## src/rtl/bin2bcd_seq.sv

```systemverilog
// bin2bcd_seq: sequential double-dabble binary-to-BCD converter, one bit per clock.
// Define BIN2BCD_SAT_EN to load all-nines into bcd when the result overflows.
module bin2bcd_seq #(
    parameter int N_BITS   = 8,
    parameter int N_DIGITS = 3
) (
    input  logic                  clk,
    input  logic                  rst,
    input  logic                  start,
    input  logic [N_BITS-1:0]     bin,
    output logic                  busy,
    output logic                  done,
    output logic [4*N_DIGITS-1:0] bcd,
    output logic                  overflow
);
    localparam int W  = 4 * N_DIGITS;
    localparam int CW = $clog2(N_BITS + 1);
    localparam logic IDLE  = 1'b0;
    localparam logic SHIFT = 1'b1;

    logic              state;
    logic [N_BITS-1:0] sreg;
    logic [W-1:0]      scratch, adj, nxt, res;
    logic [CW-1:0]     cnt;
    logic              sticky, lost, last;

    always_comb begin
        adj = scratch;
        for (int i = 0; i < N_DIGITS; i++)
            adj[4*i +: 4] = scratch[4*i +: 4] >= 4'd5 ? scratch[4*i +: 4] + 4'd3 : scratch[4*i +: 4];
    end

    // The adjusted top-digit MSB is exactly the bit pushed out of the scratch digits.
    assign nxt  = {adj[W-2:0], sreg[N_BITS-1]};
    assign lost = adj[W-1];
    assign last = cnt == CW'(N_BITS - 1);
    assign busy = state == SHIFT;

`ifdef BIN2BCD_SAT_EN
    assign res = (sticky | lost) ? {N_DIGITS{4'h9}} : nxt;
`else
    assign res = nxt;
`endif

    always_ff @(posedge clk or posedge rst) begin
        if (rst) begin
            state    <= IDLE;
            sreg     <= '0;
            scratch  <= '0;
            cnt      <= '0;
            sticky   <= 1'b0;
            done     <= 1'b0;
            bcd      <= '0;
            overflow <= 1'b0;
        end else begin
            done <= 1'b0;
            if (state == IDLE) begin
                if (start) begin
                    sreg    <= bin;
                    scratch <= '0;
                    cnt     <= '0;
                    sticky  <= 1'b0;
                    state   <= SHIFT;
                end
            end else begin
                scratch <= nxt;
                sreg    <= sreg << 1;
                cnt     <= cnt + 1'b1;
                sticky  <= sticky | lost;
                if (last) begin
                    bcd      <= res;
                    overflow <= sticky | lost;
                    done     <= 1'b1;
                    state    <= IDLE;
                end
            end
        end
    end
endmodule

```

## config.mk

```make
export PLATFORM = asap7
export DESIGN_NAME = bin2bcd_seq
export DESIGN_NICKNAME = d
export VERILOG_FILES = /design/src/rtl/bin2bcd_seq.sv
export SDC_FILE = /design/constraint.sdc
export NUM_CORES = 1
export LEC_CHECK = 0
export ABC_AREA = 0
export BUFFER_PORTS_ARGS = -buffer_cell BUFx2_ASAP7_75t_R
export CAP_MARGIN = 10
export CELL_PAD_IN_SITES_DETAIL_PLACEMENT = 2
export CELL_PAD_IN_SITES_GLOBAL_PLACEMENT = 2
export CORE_MARGIN = 1.2
export CORE_UTILIZATION = 41
export CORNER = TC
export CTS_BUF_LIST = BUFx4_ASAP7_75t_R
export CTS_CLUSTER_DIAMETER = 25
export CTS_CLUSTER_SIZE = 30
export DETAILED_ROUTE_END_ITERATION = 10
export PLACE_DENSITY = 0.8
export REMOVE_ABC_BUFFERS = 1
export SYNTH_ARGS = -nofsm -noshare
export SYNTH_HDL_FRONTEND = slang
export SYNTH_SLANG_ARGS = --single-unit
```

## constraint.sdc

```tcl
# times in ps, capacitances in fF
create_clock -name clk -period 310 [get_ports clk]
set_input_delay 62 -clock clk [delete_from_list [all_inputs] [get_ports clk]]
set_output_delay 62 -clock clk [all_outputs]
set_load 1 [all_outputs]
```

Yosys cells after proc, flatten, opt, wreduce, memory -nomap -nowiden
Index checks and enable logic that the tools add are counted.
{"block": "classes", "add_sub_neg": 4, "mul": 0, "div": 0, "n_lt_le_gt_ge": 3, "eq_ne": 1, "shifts": 0, "mux": 16, "n_bitwise": 1, "n_reduce_logical": 2}
{"op": "12-bit two-way mux", "n": 2}
{"op": "4-bit two-way mux", "n": 5}
{"op": "8-bit two-way mux", "n": 2}
{"op": "4-bit by 2-bit adder with 4-bit output (second input constant)", "n": 3}
{"op": "4-bit by 3-bit greater-or-equal comparator with 1-bit output (second input constant)", "n": 3}
{"op": "1-bit two-way mux", "n": 7}
{"op": "4-bit by 1-bit adder with 4-bit output (second input constant)", "n": 1}
{"op": "4-bit by 3-bit equality test with 1-bit output (second input constant)", "n": 1}
{"op": "2-bit AND reduction", "n": 1}
{"op": "2-bit nonzero test", "n": 1}
{"op": "1-bit bitwise OR", "n": 1}
{"block": "word_totals", "reg_bits": 40, "latchBits": 0, "ram_bits": 0, "romBits": 0, "wordCells": 35, "memories": 0}

Longest topological paths before layout
Gate-level depths: netlist of run 1.
{"block": "depth", "word_depth": 4, "mapped_depth": 5}

Worst setup path after synthesis of run 1
Ideal clock, no wire load.
{"block": "synth_timing", "path_type": "register -> register", "from": "reg cnt[0]", "to": "reg bcd[10]", "setup_time_ps": 22.1, "arrival_ps": 215.6, "required_time_ps": 287.9, "path_slack_ps": 72.3, "path_stages_with_launch": 6, "n_path_buf": 1, "period_less_slack_ps": 237.7, "cell_sequence": "DFFASRHQNx1 > OR3x1 > OR3x2 > BUFx6f > AND2x2 > AOI21x1"}
{"block": "synth_via", "elab_chain_len": 2}
{"item": "from (decl)", "line_no": "24", "text": "logic [CW-1:0] cnt;"}
{"item": "from (signal assigned)", "line_no": "68", "text": "cnt <= cnt + 1'b1;"}
{"item": "4-bit by 3-bit equality test with 1-bit output", "line_no": "36", "text": "assign last = cnt == CW'(N_BITS - 1);"}
{"item": "2-bit AND reduction (no source line)"}
{"item": "to (signal assigned)", "line_no": "71", "text": "bcd <= res;"}
{"item": "to (decl)", "line_no": "13", "text": "output logic [4*N_DIGITS-1:0] bcd,"}
Every way passes these cells.
A chain may end at the register's enable or synchronous reset.

Worst setup path after layout of run 1
{"block": "layout_timing", "from": "reg cnt[1]", "to": "reg bcd[3]"}
Same word-level chain as after synthesis.

==> impl_metrics.toml, run 1 <==
[run_status]
status = "finished clean"

[synthesis]
syn_area_per_cell_um2 = 0.146
ys_ff_latch = 40
post_synth_num_cell_types = 23
syn_area_um2 = 29.8
synth_compound_area_share_pct = 23.7
yosysWarnings = 1
synth-xor-area-share_pct = 2.69
synth_seq_area_share_pct = 50.8
synthCells = 205
synth_fa_ha_area_share_pct = 0
synth_comb_area_leader = "compound AO/OA/AOI/OAI gates"
yosys.area_share.simple_pct = 15.3

[critical_path]
crit_family = "simple AND/OR/NAND/NOR gates"
endpoint_kind = "flip-flop"
crit_chain = "OR3x1, OR3x2, BUFx3, NAND2x1, OA21x2"
start_kind = "flip-flop"
cp.arrival_ps = 312
slowest_stage = "DFFASRHQNx1"
cp.required_ps = 349
worst-path-max-fanout = 14
crit_type = "flip-flop to flip-flop"
cpPeakStageDelay_ps = 76
r2r_slack_ps = 36
cp.buffers_inverters = 1

[clock_tree]
cts_root_buffer = "BUFx4"
cts_setup_buffers = 0
clkTransAtPathRegs_ps = 25
postCtsResizedCells = 0
clockBufferDepth = 2
cts_buffers = 5
clk_latency_ps = 56
clock_sinks = 40
holdBufCountCts = 0
cts_tree = "built"
htreeDepth = 2

[power_and_ir_drop]
power.leakage_nw = 22.4
powerDensity_mw_per_mm2 = 23000
ir_drop_uv = 3450

[global_route]
grt_max_degree = 41
grt_first_pass_wirelength_um = 958
grt_pass1_vias = 1994
gr-total-overflow = 0
grt_usage_pct = 6.08

[layout]
seq_area_um2 = 15.2
diodes = 0
area_growth_pct = 19.5
stdcell_count = 335
utilization_pct = 50.2
nFillCells = 503
multi_input_area_um2 = 12.4
drive_gt1_share_pct = 27.8
final_nets = 283

[placed_design]
place.gp.congestion = 0.555
dp_hpwl_um = 410
dp_cells = 327
port_buffers = 25

[routing]
dr_total_vias = 1967
routed_wl_um = 569
m2Wirelength_um = 231
dr_wl_m4_um = 32
postRouteAntennaNets = 0
route.m3.wl_um = 293
drc = 0
dr.pass1.iters = 3
top_layer_used = "M5"
wl_per_cell_um = 1.70
viasPerCell = 5.87
first_iter_violations = 46

[min_path]
hold_class = "input port to flip-flop"

[timing]
period_minus_slack_ps = 274
setup-violations-final = 0
drv_slew = 0
finalCritPeriodShare_pct = 88.3
fmax_mhz = 3660
setup_tns_ps = 0
hold_viol_final = 0
max_slew_margin_pct = 62.9
rsz0062_at_grt = "false"
skew_ps = 4.00
tightestPinTransition_ps = 119

[floorplanning]
die_area_um2 = 119
initial_core_util_pct = 42.0
core_region_area_um2 = 71.0
fp.dieW_um = 10.9
die_h_um = 10.9
ios = 26
rows = 31

[run]
max_cap_violations = 0
-- logic make-up after synthesis --
kind of cell / count (synthesis)
and+or+nand+nor: 52
AOI/OAI and AO/OA: 67
DFF: 40
other: 1
buffers and inverters: 40
xor gates and xnor gates: 5
-- placed cells by master, fill, tap and decap left out --
cell	count
AND2x2	6
AND3x1	11
AND4x1	1
AO21x1	21
AO32x1	1
AOI21x1	10
BUFx2	25
BUFx3	7
BUFx4	6
DFFASRHQNx1	40
INVx1	28
INVx2	1
INVx3	1
INVx4	1
NAND2x1	24
NOR2x1	1
OA211x2	9
OA21x2	12
OAI21x1	13
OAI22x1	1
OR2x2	2
OR3x1	6
OR3x2	1
TIEHIx1	40
XNOR2x2	3
XOR2x2	2
-- worst reg2reg max path, stage delays in order (launching register included) --
cell and delay (ps):
DFFASRHQNx1 76, OR3x1 42, OR3x2 54, BUFx3 42, NAND2x1 18, OA21x2 23
-- synthesized netlist by cell type --
library cell | count | share of area, %
DFFASRHQNx1 | 40 | 51
INVx1 | 28 | 4.1
NAND2x1 | 24 | 7.0
AO21x1 | 21 | 6.2
OAI21x1 | 13 | 5.1
OA21x2 | 12 | 4.1
AND3x1 | 11 | 3.2
AOI21x1 | 10 | 3.9
BUFx2 | 10 | 2.4
OA211x2 | 9 | 3.5
AND2x2 | 6 | 1.8
OR3x1 | 6 | 1.8
XNOR2x2 | 3 | 1.6
OR2x2 | 2 | 0.59
XOR2x2 | 2 | 1.1
AND4x1 | 1 | 0.34
AO32x1 | 1 | 0.39
BUFx6f | 1 | 0.49
INVx4 | 1 | 0.29
NOR2x1 | 1 | 0.29
OAI22x1 | 1 | 0.49
OR3x2 | 1 | 0.34
TIEHIx1 | 1 | 0.15
-- registers in the layout, indices dropped and copies added, names as in the netlist --
signal and count:
bcd 12, scratch 12, sreg 8, cnt 4, busy 1, done 1, overflow 1, sticky 1
-- stage by stage --
step	setup slack (ps)	area, um2	total power [W]	hold slack [ps]
floorplan	-26.0	30.7	0.000653	55.1
global placement	48.0	34.9	0.000735	57.5
detailed placement	42.2	34.9	0.000742	56.5
CTS	37.2	35.6	0.000828	33.2
global route	30.8	35.6	0.000858	31.9
finish	36.4	35.6	0.000821	34.2
-- area by class of cell --
class,instances,area share [%]
tap,62,5.07
clock inverter,2,0.368
sequential,40,42.5
tie,40,4.91
inverter,29,3.68
clock buffer,6,1.72
timing repair buffer,32,6.83
multi-input combinational,124,34.9
-- layer usage --
layer	up-vias	global-route usage [%]
M2	1126	13.5
M3	63	12.7
M4	12	1.85
M5	0	1.40
M1	766	-
M7	-	0
M6	0	0
-- worst paths after layout --
kind	from	endpoint	cells past startpoint
worst min register to register	sreg[4]	sreg[5]	1
worst max register to register	cnt[1]	bcd[3]	5
max in group asynchronous	rst	scratch[1]	3
worst max-delay path	cnt[1]	bcd[3]	5
min in group asynchronous	rst	sreg[6]	3
worst min-delay path	bin[0]	sreg[0]	2
-- where the power goes --
part	internal, W	total [W]	switching (W)
Combinational	0.000208	0.000396	0.000189
Sequential	0.000260	0.000337	0.0000774
Clock	0.0000371	0.0000878	0.0000508
Total	0.000504	0.000821	0.000317
Note: power is estimated with default switching activity, not from simulation.
==> run 2: changes to the inputs <==
--- a/config.mk
+++ b/config.mk
@@ -17,6 +17,7 @@
 export CTS_CLUSTER_DIAMETER = 25
 export CTS_CLUSTER_SIZE = 30
 export DETAILED_ROUTE_END_ITERATION = 10
+export MAX_ROUTING_LAYER = M5
 export PLACE_DENSITY = 0.8
 export REMOVE_ABC_BUFFERS = 1
 export SYNTH_ARGS = -nofsm -noshare
==> impl_metrics.toml, run 2 (same netlist as run 1, synthesis figures left out) <==
[run_status]
status = "finished clean"

[placed_design]
dp_hpwl_um = 414
dp_cells = 327
port_buffers = 25
placed_area_um2 = 34.9
place.gp.congestion = 0.611

[timing]
finalCritPeriodShare_pct = 87.6
rsz0062_at_grt = "false"
skew_ps = 2.94
setup-violations-final = 0
period_minus_slack_ps = 271
hold_viol_final = 0
tightestPinTransition_ps = 120
fmax_mhz = 3680
max_slew_margin_pct = 62.5
drv_slew = 0

[global_route]
grt_pass1_vias = 2065
grt_usage_pct = 8.22
grt_max_degree = 41
gr-total-overflow = 0
grt_first_pass_wirelength_um = 987

[floorplanning]
ios = 26
die_h_um = 10.9
initial_core_util_pct = 42.0
fp.dieW_um = 10.9
rows = 31
die_area_um2 = 119
core_region_area_um2 = 71.0

[clock_tree]
clkTransAtPathRegs_ps = 23
cts_buffers = 5
cts_tree = "built"
postCtsResizedCells = 0
cts_setup_buffers = 0
holdBufCountCts = 0
htreeDepth = 2
cts_root_buffer = "BUFx4"
clockBufferDepth = 2
clock_sinks = 40
clk_latency_ps = 56

[critical_path]
endpoint_kind = "flip-flop"
r2r_cells = 5
worst-path-max-fanout = 14
start_kind = "flip-flop"
rr_startpoint = "cnt[1]"
cp-endpoint = "bcd[3]"
cp.arrival_ps = 313
cp-startpoint = "cnt[1]"
crit_type = "flip-flop to flip-flop"
r2r_end = "bcd[3]"
r2r_slack_ps = 39
cp.required_ps = 352

[layout]
area_growth_pct = 19.3
stdcell_count = 334
final_cell_mix = "DFFASRHQNx1, TIEHIx1, INVx1"
drive_gt1_share_pct = 27.6
top_regs = "bcd: 12 flops, scratch: 12 flops, sreg: 8 flops"
finalInstanceArea_um2 = 35.6
nFillCells = 515
final_nets = 283
diodes = 0

[routing]
wl_per_cell_um = 1.75
postRouteAntennaNets = 0
dr_total_vias = 2032
first_iter_violations = 73
routed_wl_um = 586
dr.pass1.iters = 2
viasPerCell = 6.08
drc = 0

[power_and_ir_drop]
power.leakage_nw = 22.3
finalPower_w = 0.000820
ir_drop_uv = 4080
powerDensity_mw_per_mm2 = 23000

[run]
max_cap_violations = 0

[min_path]
holdPathStages = 2
hold_class = "input port to flip-flop"
-- run 2: cell types whose count changed in the layout (fill, tap and decap cells not counted) --
cell | before | now
INVx3 | 1 | 0
-- run 2: power by group --
part / total [W] / leakage [nW] / internal (W) / switching, W
registers: 0.000338 / 6.95 / 0.000260 / 0.0000779
logic: 0.000397 / 14.6 / 0.000208 / 0.000189
clock network: 0.0000851 / 0.767 / 0.0000358 / 0.0000492
total: 0.000820 / 22.3 / 0.000503 / 0.000316
-- run 2: layer usage --
metal | routed length [um] | global-route usage [%]
M4 | 33 | 1.92
M7 | 0 | -
M5 | 15 | 2.09
M3 | 293 | 12.6
M6 | 0 | -
M2 | 244 | 14.2
-- run 2: final cells by class --
type	count	area, um2	share of cell area [%]
Clock buffer	6	0.612	1.72
Clock inverter	1	0.0583	0.164
Inverter	29	1.31	3.69
Sequential cell	40	15.2	42.6
Timing Repair Buffer	32	2.43	6.84
Tap cell	62	1.81	5.08
Multi-Input combinational cell	124	12.4	35.0
Tie cell	40	1.75	4.92
-- run 2: metrics by stage --
| stage | setup slack (ps) | hold WS (ps) | utilization (%) | TNS, ps |
|---|---|---|---|---|
| floorplan | -26.0 | 55.1 | - | -46.0 |
| global placement | 48.0 | 57.5 | 49.2 | 0 |
| detailed placement | 41.7 | 56.5 | 49.2 | 0 |
| CTS | 38.0 | 34.1 | 50.1 | 0 |
| global route | 29.7 | 32.2 | 50.1 | 0 |
| finish | 38.5 | 34.8 | 50.1 | 0 |
-- run 2: worst min-delay path by stage --
stage / startpoint / to / slack [ps]
global route: bin[0] / sreg[0] / 32
floorplan: sreg[1] / sreg[2] / 55
finish: bin[0] / sreg[0] / 35
detailed placement: sreg[5] / sreg[6] / 57
global placement: sreg[6] / sreg[7] / 57
CTS: bin[0] / sreg[0] / 34
-- run 2: worst max-delay path, stage by stage, from the launching register on --
cell and delay, ps:
DFFASRHQNx1 75, OR3x1 43, OR3x2 54, BUFx3 41, NAND2x1 18, OA21x2 23
==> run 3: changes to the inputs <==
--- a/config.mk
+++ b/config.mk
@@ -5,20 +5,20 @@
 export SDC_FILE = /design/constraint.sdc
 export NUM_CORES = 1
 export LEC_CHECK = 0
-export ABC_AREA = 0
+export ABC_AREA = 1
 export BUFFER_PORTS_ARGS = -buffer_cell BUFx2_ASAP7_75t_R
 export CAP_MARGIN = 10
 export CELL_PAD_IN_SITES_DETAIL_PLACEMENT = 2
 export CELL_PAD_IN_SITES_GLOBAL_PLACEMENT = 2
 export CORE_MARGIN = 1.2
-export CORE_UTILIZATION = 41
+export CORE_UTILIZATION = 42
 export CORNER = TC
 export CTS_BUF_LIST = BUFx4_ASAP7_75t_R
 export CTS_CLUSTER_DIAMETER = 25
 export CTS_CLUSTER_SIZE = 30
 export DETAILED_ROUTE_END_ITERATION = 10
 export MAX_ROUTING_LAYER = M5
-export PLACE_DENSITY = 0.8
+export PLACE_DENSITY = 0.81
 export REMOVE_ABC_BUFFERS = 1
 export SYNTH_ARGS = -nofsm -noshare
 export SYNTH_HDL_FRONTEND = slang
==> impl_metrics.toml, run 3 <==
[critical_path]
r2r_slack_ps = 67
worst-path-max-fanout = 15
cpPeakStageDelay_ps = 75
cp.required_ps = 347
endpoint_kind = "flip-flop"
crit_top_cell = "NAND2x2"
r2r_cells = 7
slowest_stage = "DFFASRHQNx1"
crit_chain = "INVx2, NAND2x2, NOR2x2, NAND2x2, BUFx3, NAND2x1, OAI21x1"
rr_startpoint = "cnt[0]"
start_kind = "flip-flop"
cp.arrival_ps = 280
r2r_end = "bcd[10]"
crit_type = "flip-flop to flip-flop"

[synthesis]
ys_ff_latch = 40
syn_area_um2 = 31.2
post_synth_num_cell_types = 28
synthCells = 206
synth_common_cells = "INVx1, DFFASRHQNx1, NAND2x1"
ys_top_cells_by_area = "DFFASRHQNx1, OAI21x1, NAND2x1"
synthMostInstantiatedCell = "INVx1"
yosysTopAreaCellShare_pct = 48.6
synth_seq_area_share_pct = 48.6
yosysWarnings = 1
synth_top_flop_cell = "DFFASRHQNx1"
ys_async_sr_fraction_pct = 100
yosys.area.top_type = "DFFASRHQNx1"
syn_area_per_cell_um2 = 0.151

[routing]
dr_total_vias = 1928
routed_wl_um = 537
viasPerCell = 5.70
wl_per_cell_um = 1.59
drc = 0
first_iter_violations = 20
dr.pass1.iters = 3
postRouteAntennaNets = 0

[global_route]
grt_pass1_vias = 1928
grt_max_degree = 41
grt_usage_pct = 7.53
gr-total-overflow = 0
grt_first_pass_wirelength_um = 914

[timing]
setup-violations-final = 0
fmax_mhz = 4120
finalCritPeriodShare_pct = 78.3
tightestPinTransition_ps = 118
period_minus_slack_ps = 243
hold_viol_final = 0
rsz0062_at_grt = "false"
skew_ps = 2.97
drv_slew = 0
max_slew_margin_pct = 63.1

[clock_tree]
cts_setup_buffers = 0
postCtsResizedCells = 0
clock_sinks = 40
cts_root_buffer = "BUFx4"
holdBufCountCts = 0
htreeDepth = 2
cts_tree = "built"
clk_latency_ps = 56
clkTransAtPathRegs_ps = 23
clockBufferDepth = 2
cts_buffers = 5

[run_status]
status = "finished clean"

[min_path]
holdPathStages = 2
min_from = "bin[0]"
hold_end = "sreg[0]"
hold_class = "input port to flip-flop"

[floorplanning]
die_h_um = 11.0
die_area_um2 = 121
fp.dieW_um = 11.0
initial_core_util_pct = 43.7
ios = 26
core_region_area_um2 = 71.4
rows = 31

[layout]
area_growth_pct = 18.2
final_common_cell = "INVx1"
drive_gt1_share_pct = 22.5
top_regs = "bcd: 12 flops, scratch: 12 flops, sreg: 8 flops"
seq_area_um2 = 15.2
diodes = 0
stdcell_count = 338
final_cell_mix = "INVx1, DFFASRHQNx1, TIEHIx1"
multi_input_area_um2 = 13.3
final_nets = 287
utilization_pct = 51.6
nFillCells = 499

[power_and_ir_drop]
powerDensity_mw_per_mm2 = 22600
ir_drop_uv = 4180
power.leakage_nw = 21.7

[placed_design]
dp_cells = 331
port_buffers = 25
dp_hpwl_um = 411
place.gp.congestion = 0.568

[run]
max_cap_violations = 0
-- run 3: changes by cell type in the layout (fill, tap and decap cells not counted), sizes merged, moves of 7 or more --
cell / change
NOR2: +12
AO221: +7
OAI21: +10
AND3: -10
OA211: -9
OA21: -11
NAND2: +10
AO21: -17
INV: +15
-- run 3: logic make-up after synthesis --
kind of cell,Yosys count,share of synthesized area [%]
AND/OR/NAND/NOR,56,18.6
AO/OA/AOI/OAI,52,20.0
buffers and inverters,49,8.56
flip-flops,40,48.6
XOR/XNOR,8,4.11
other,1,0.140
-- run 3: per-layer routing --
layer	GRT usage, %	vias to the layer above	wire (um)
M7	-	-	0
M6	-	0	0
M5	1.83	0	20
M4	1.86	20	26
M3	11.4	57	263
M2	13.2	1106	225
M1	-	745	-
-- run 3: area by class of cell --
class,instances,area share [%]
repair buffers,30,6.13
clock buffers,5,1.38
inverters,43,5.26
tie cells,40,4.75
well taps,62,4.91
clock inverters,2,0.316
multi-input cells,116,36.1
flip-flops and latches,40,41.1
-- run 3: worst max path at each step --
stage / from / endpoint / slack [ps] / cells past startpoint
3_5_place_dp: cnt[0] / bcd[10] / 66 / 7
6_report: cnt[0] / bcd[10] / 67 / 7
4_1_cts: busy / busy / 66 / 2
3_3_place_gp: cnt[1] / bcd[10] / 70 / 7
5_1_grt: cnt[1] / bcd[10] / 58 / 7
2_1_floorplan: busy / bcd[2] / -51 / 5
-- run 3: critical path, delay by kind of cell (launching register included) --
family	cells	cell delay [ps]
AO/OA/AOI/OAI	1	11
flip-flops	1	75
buffers and inverters	2	64
AND/OR/NAND/NOR	4	67
-- run 3: metrics by stage --
step	cell area [um2]	setup TNS (ps)	power (W)	setup WS, ps	hold WS (ps)
3_3_place_gp	36.2	0	0.000754	70.0	56.4
4_1_cts	36.9	0	0.000840	66.2	25.9
5_1_grt	36.9	0	0.000871	58.3	23.1
6_report	36.9	0	0.000831	67.2	25.7
2_1_floorplan	32.2	-924	0.000684	-51.1	54.8
3_5_place_dp	36.2	0	0.000761	66.1	59.4
-- run 3: report_power, final --
group	leakage [nW]	switching, W	internal, W
Sequential	6.65	0.0000603	0.000242
Combinational	14.4	0.000259	0.000190
Clock	0.699	0.0000487	0.0000310
Total	21.7	0.000368	0.000463
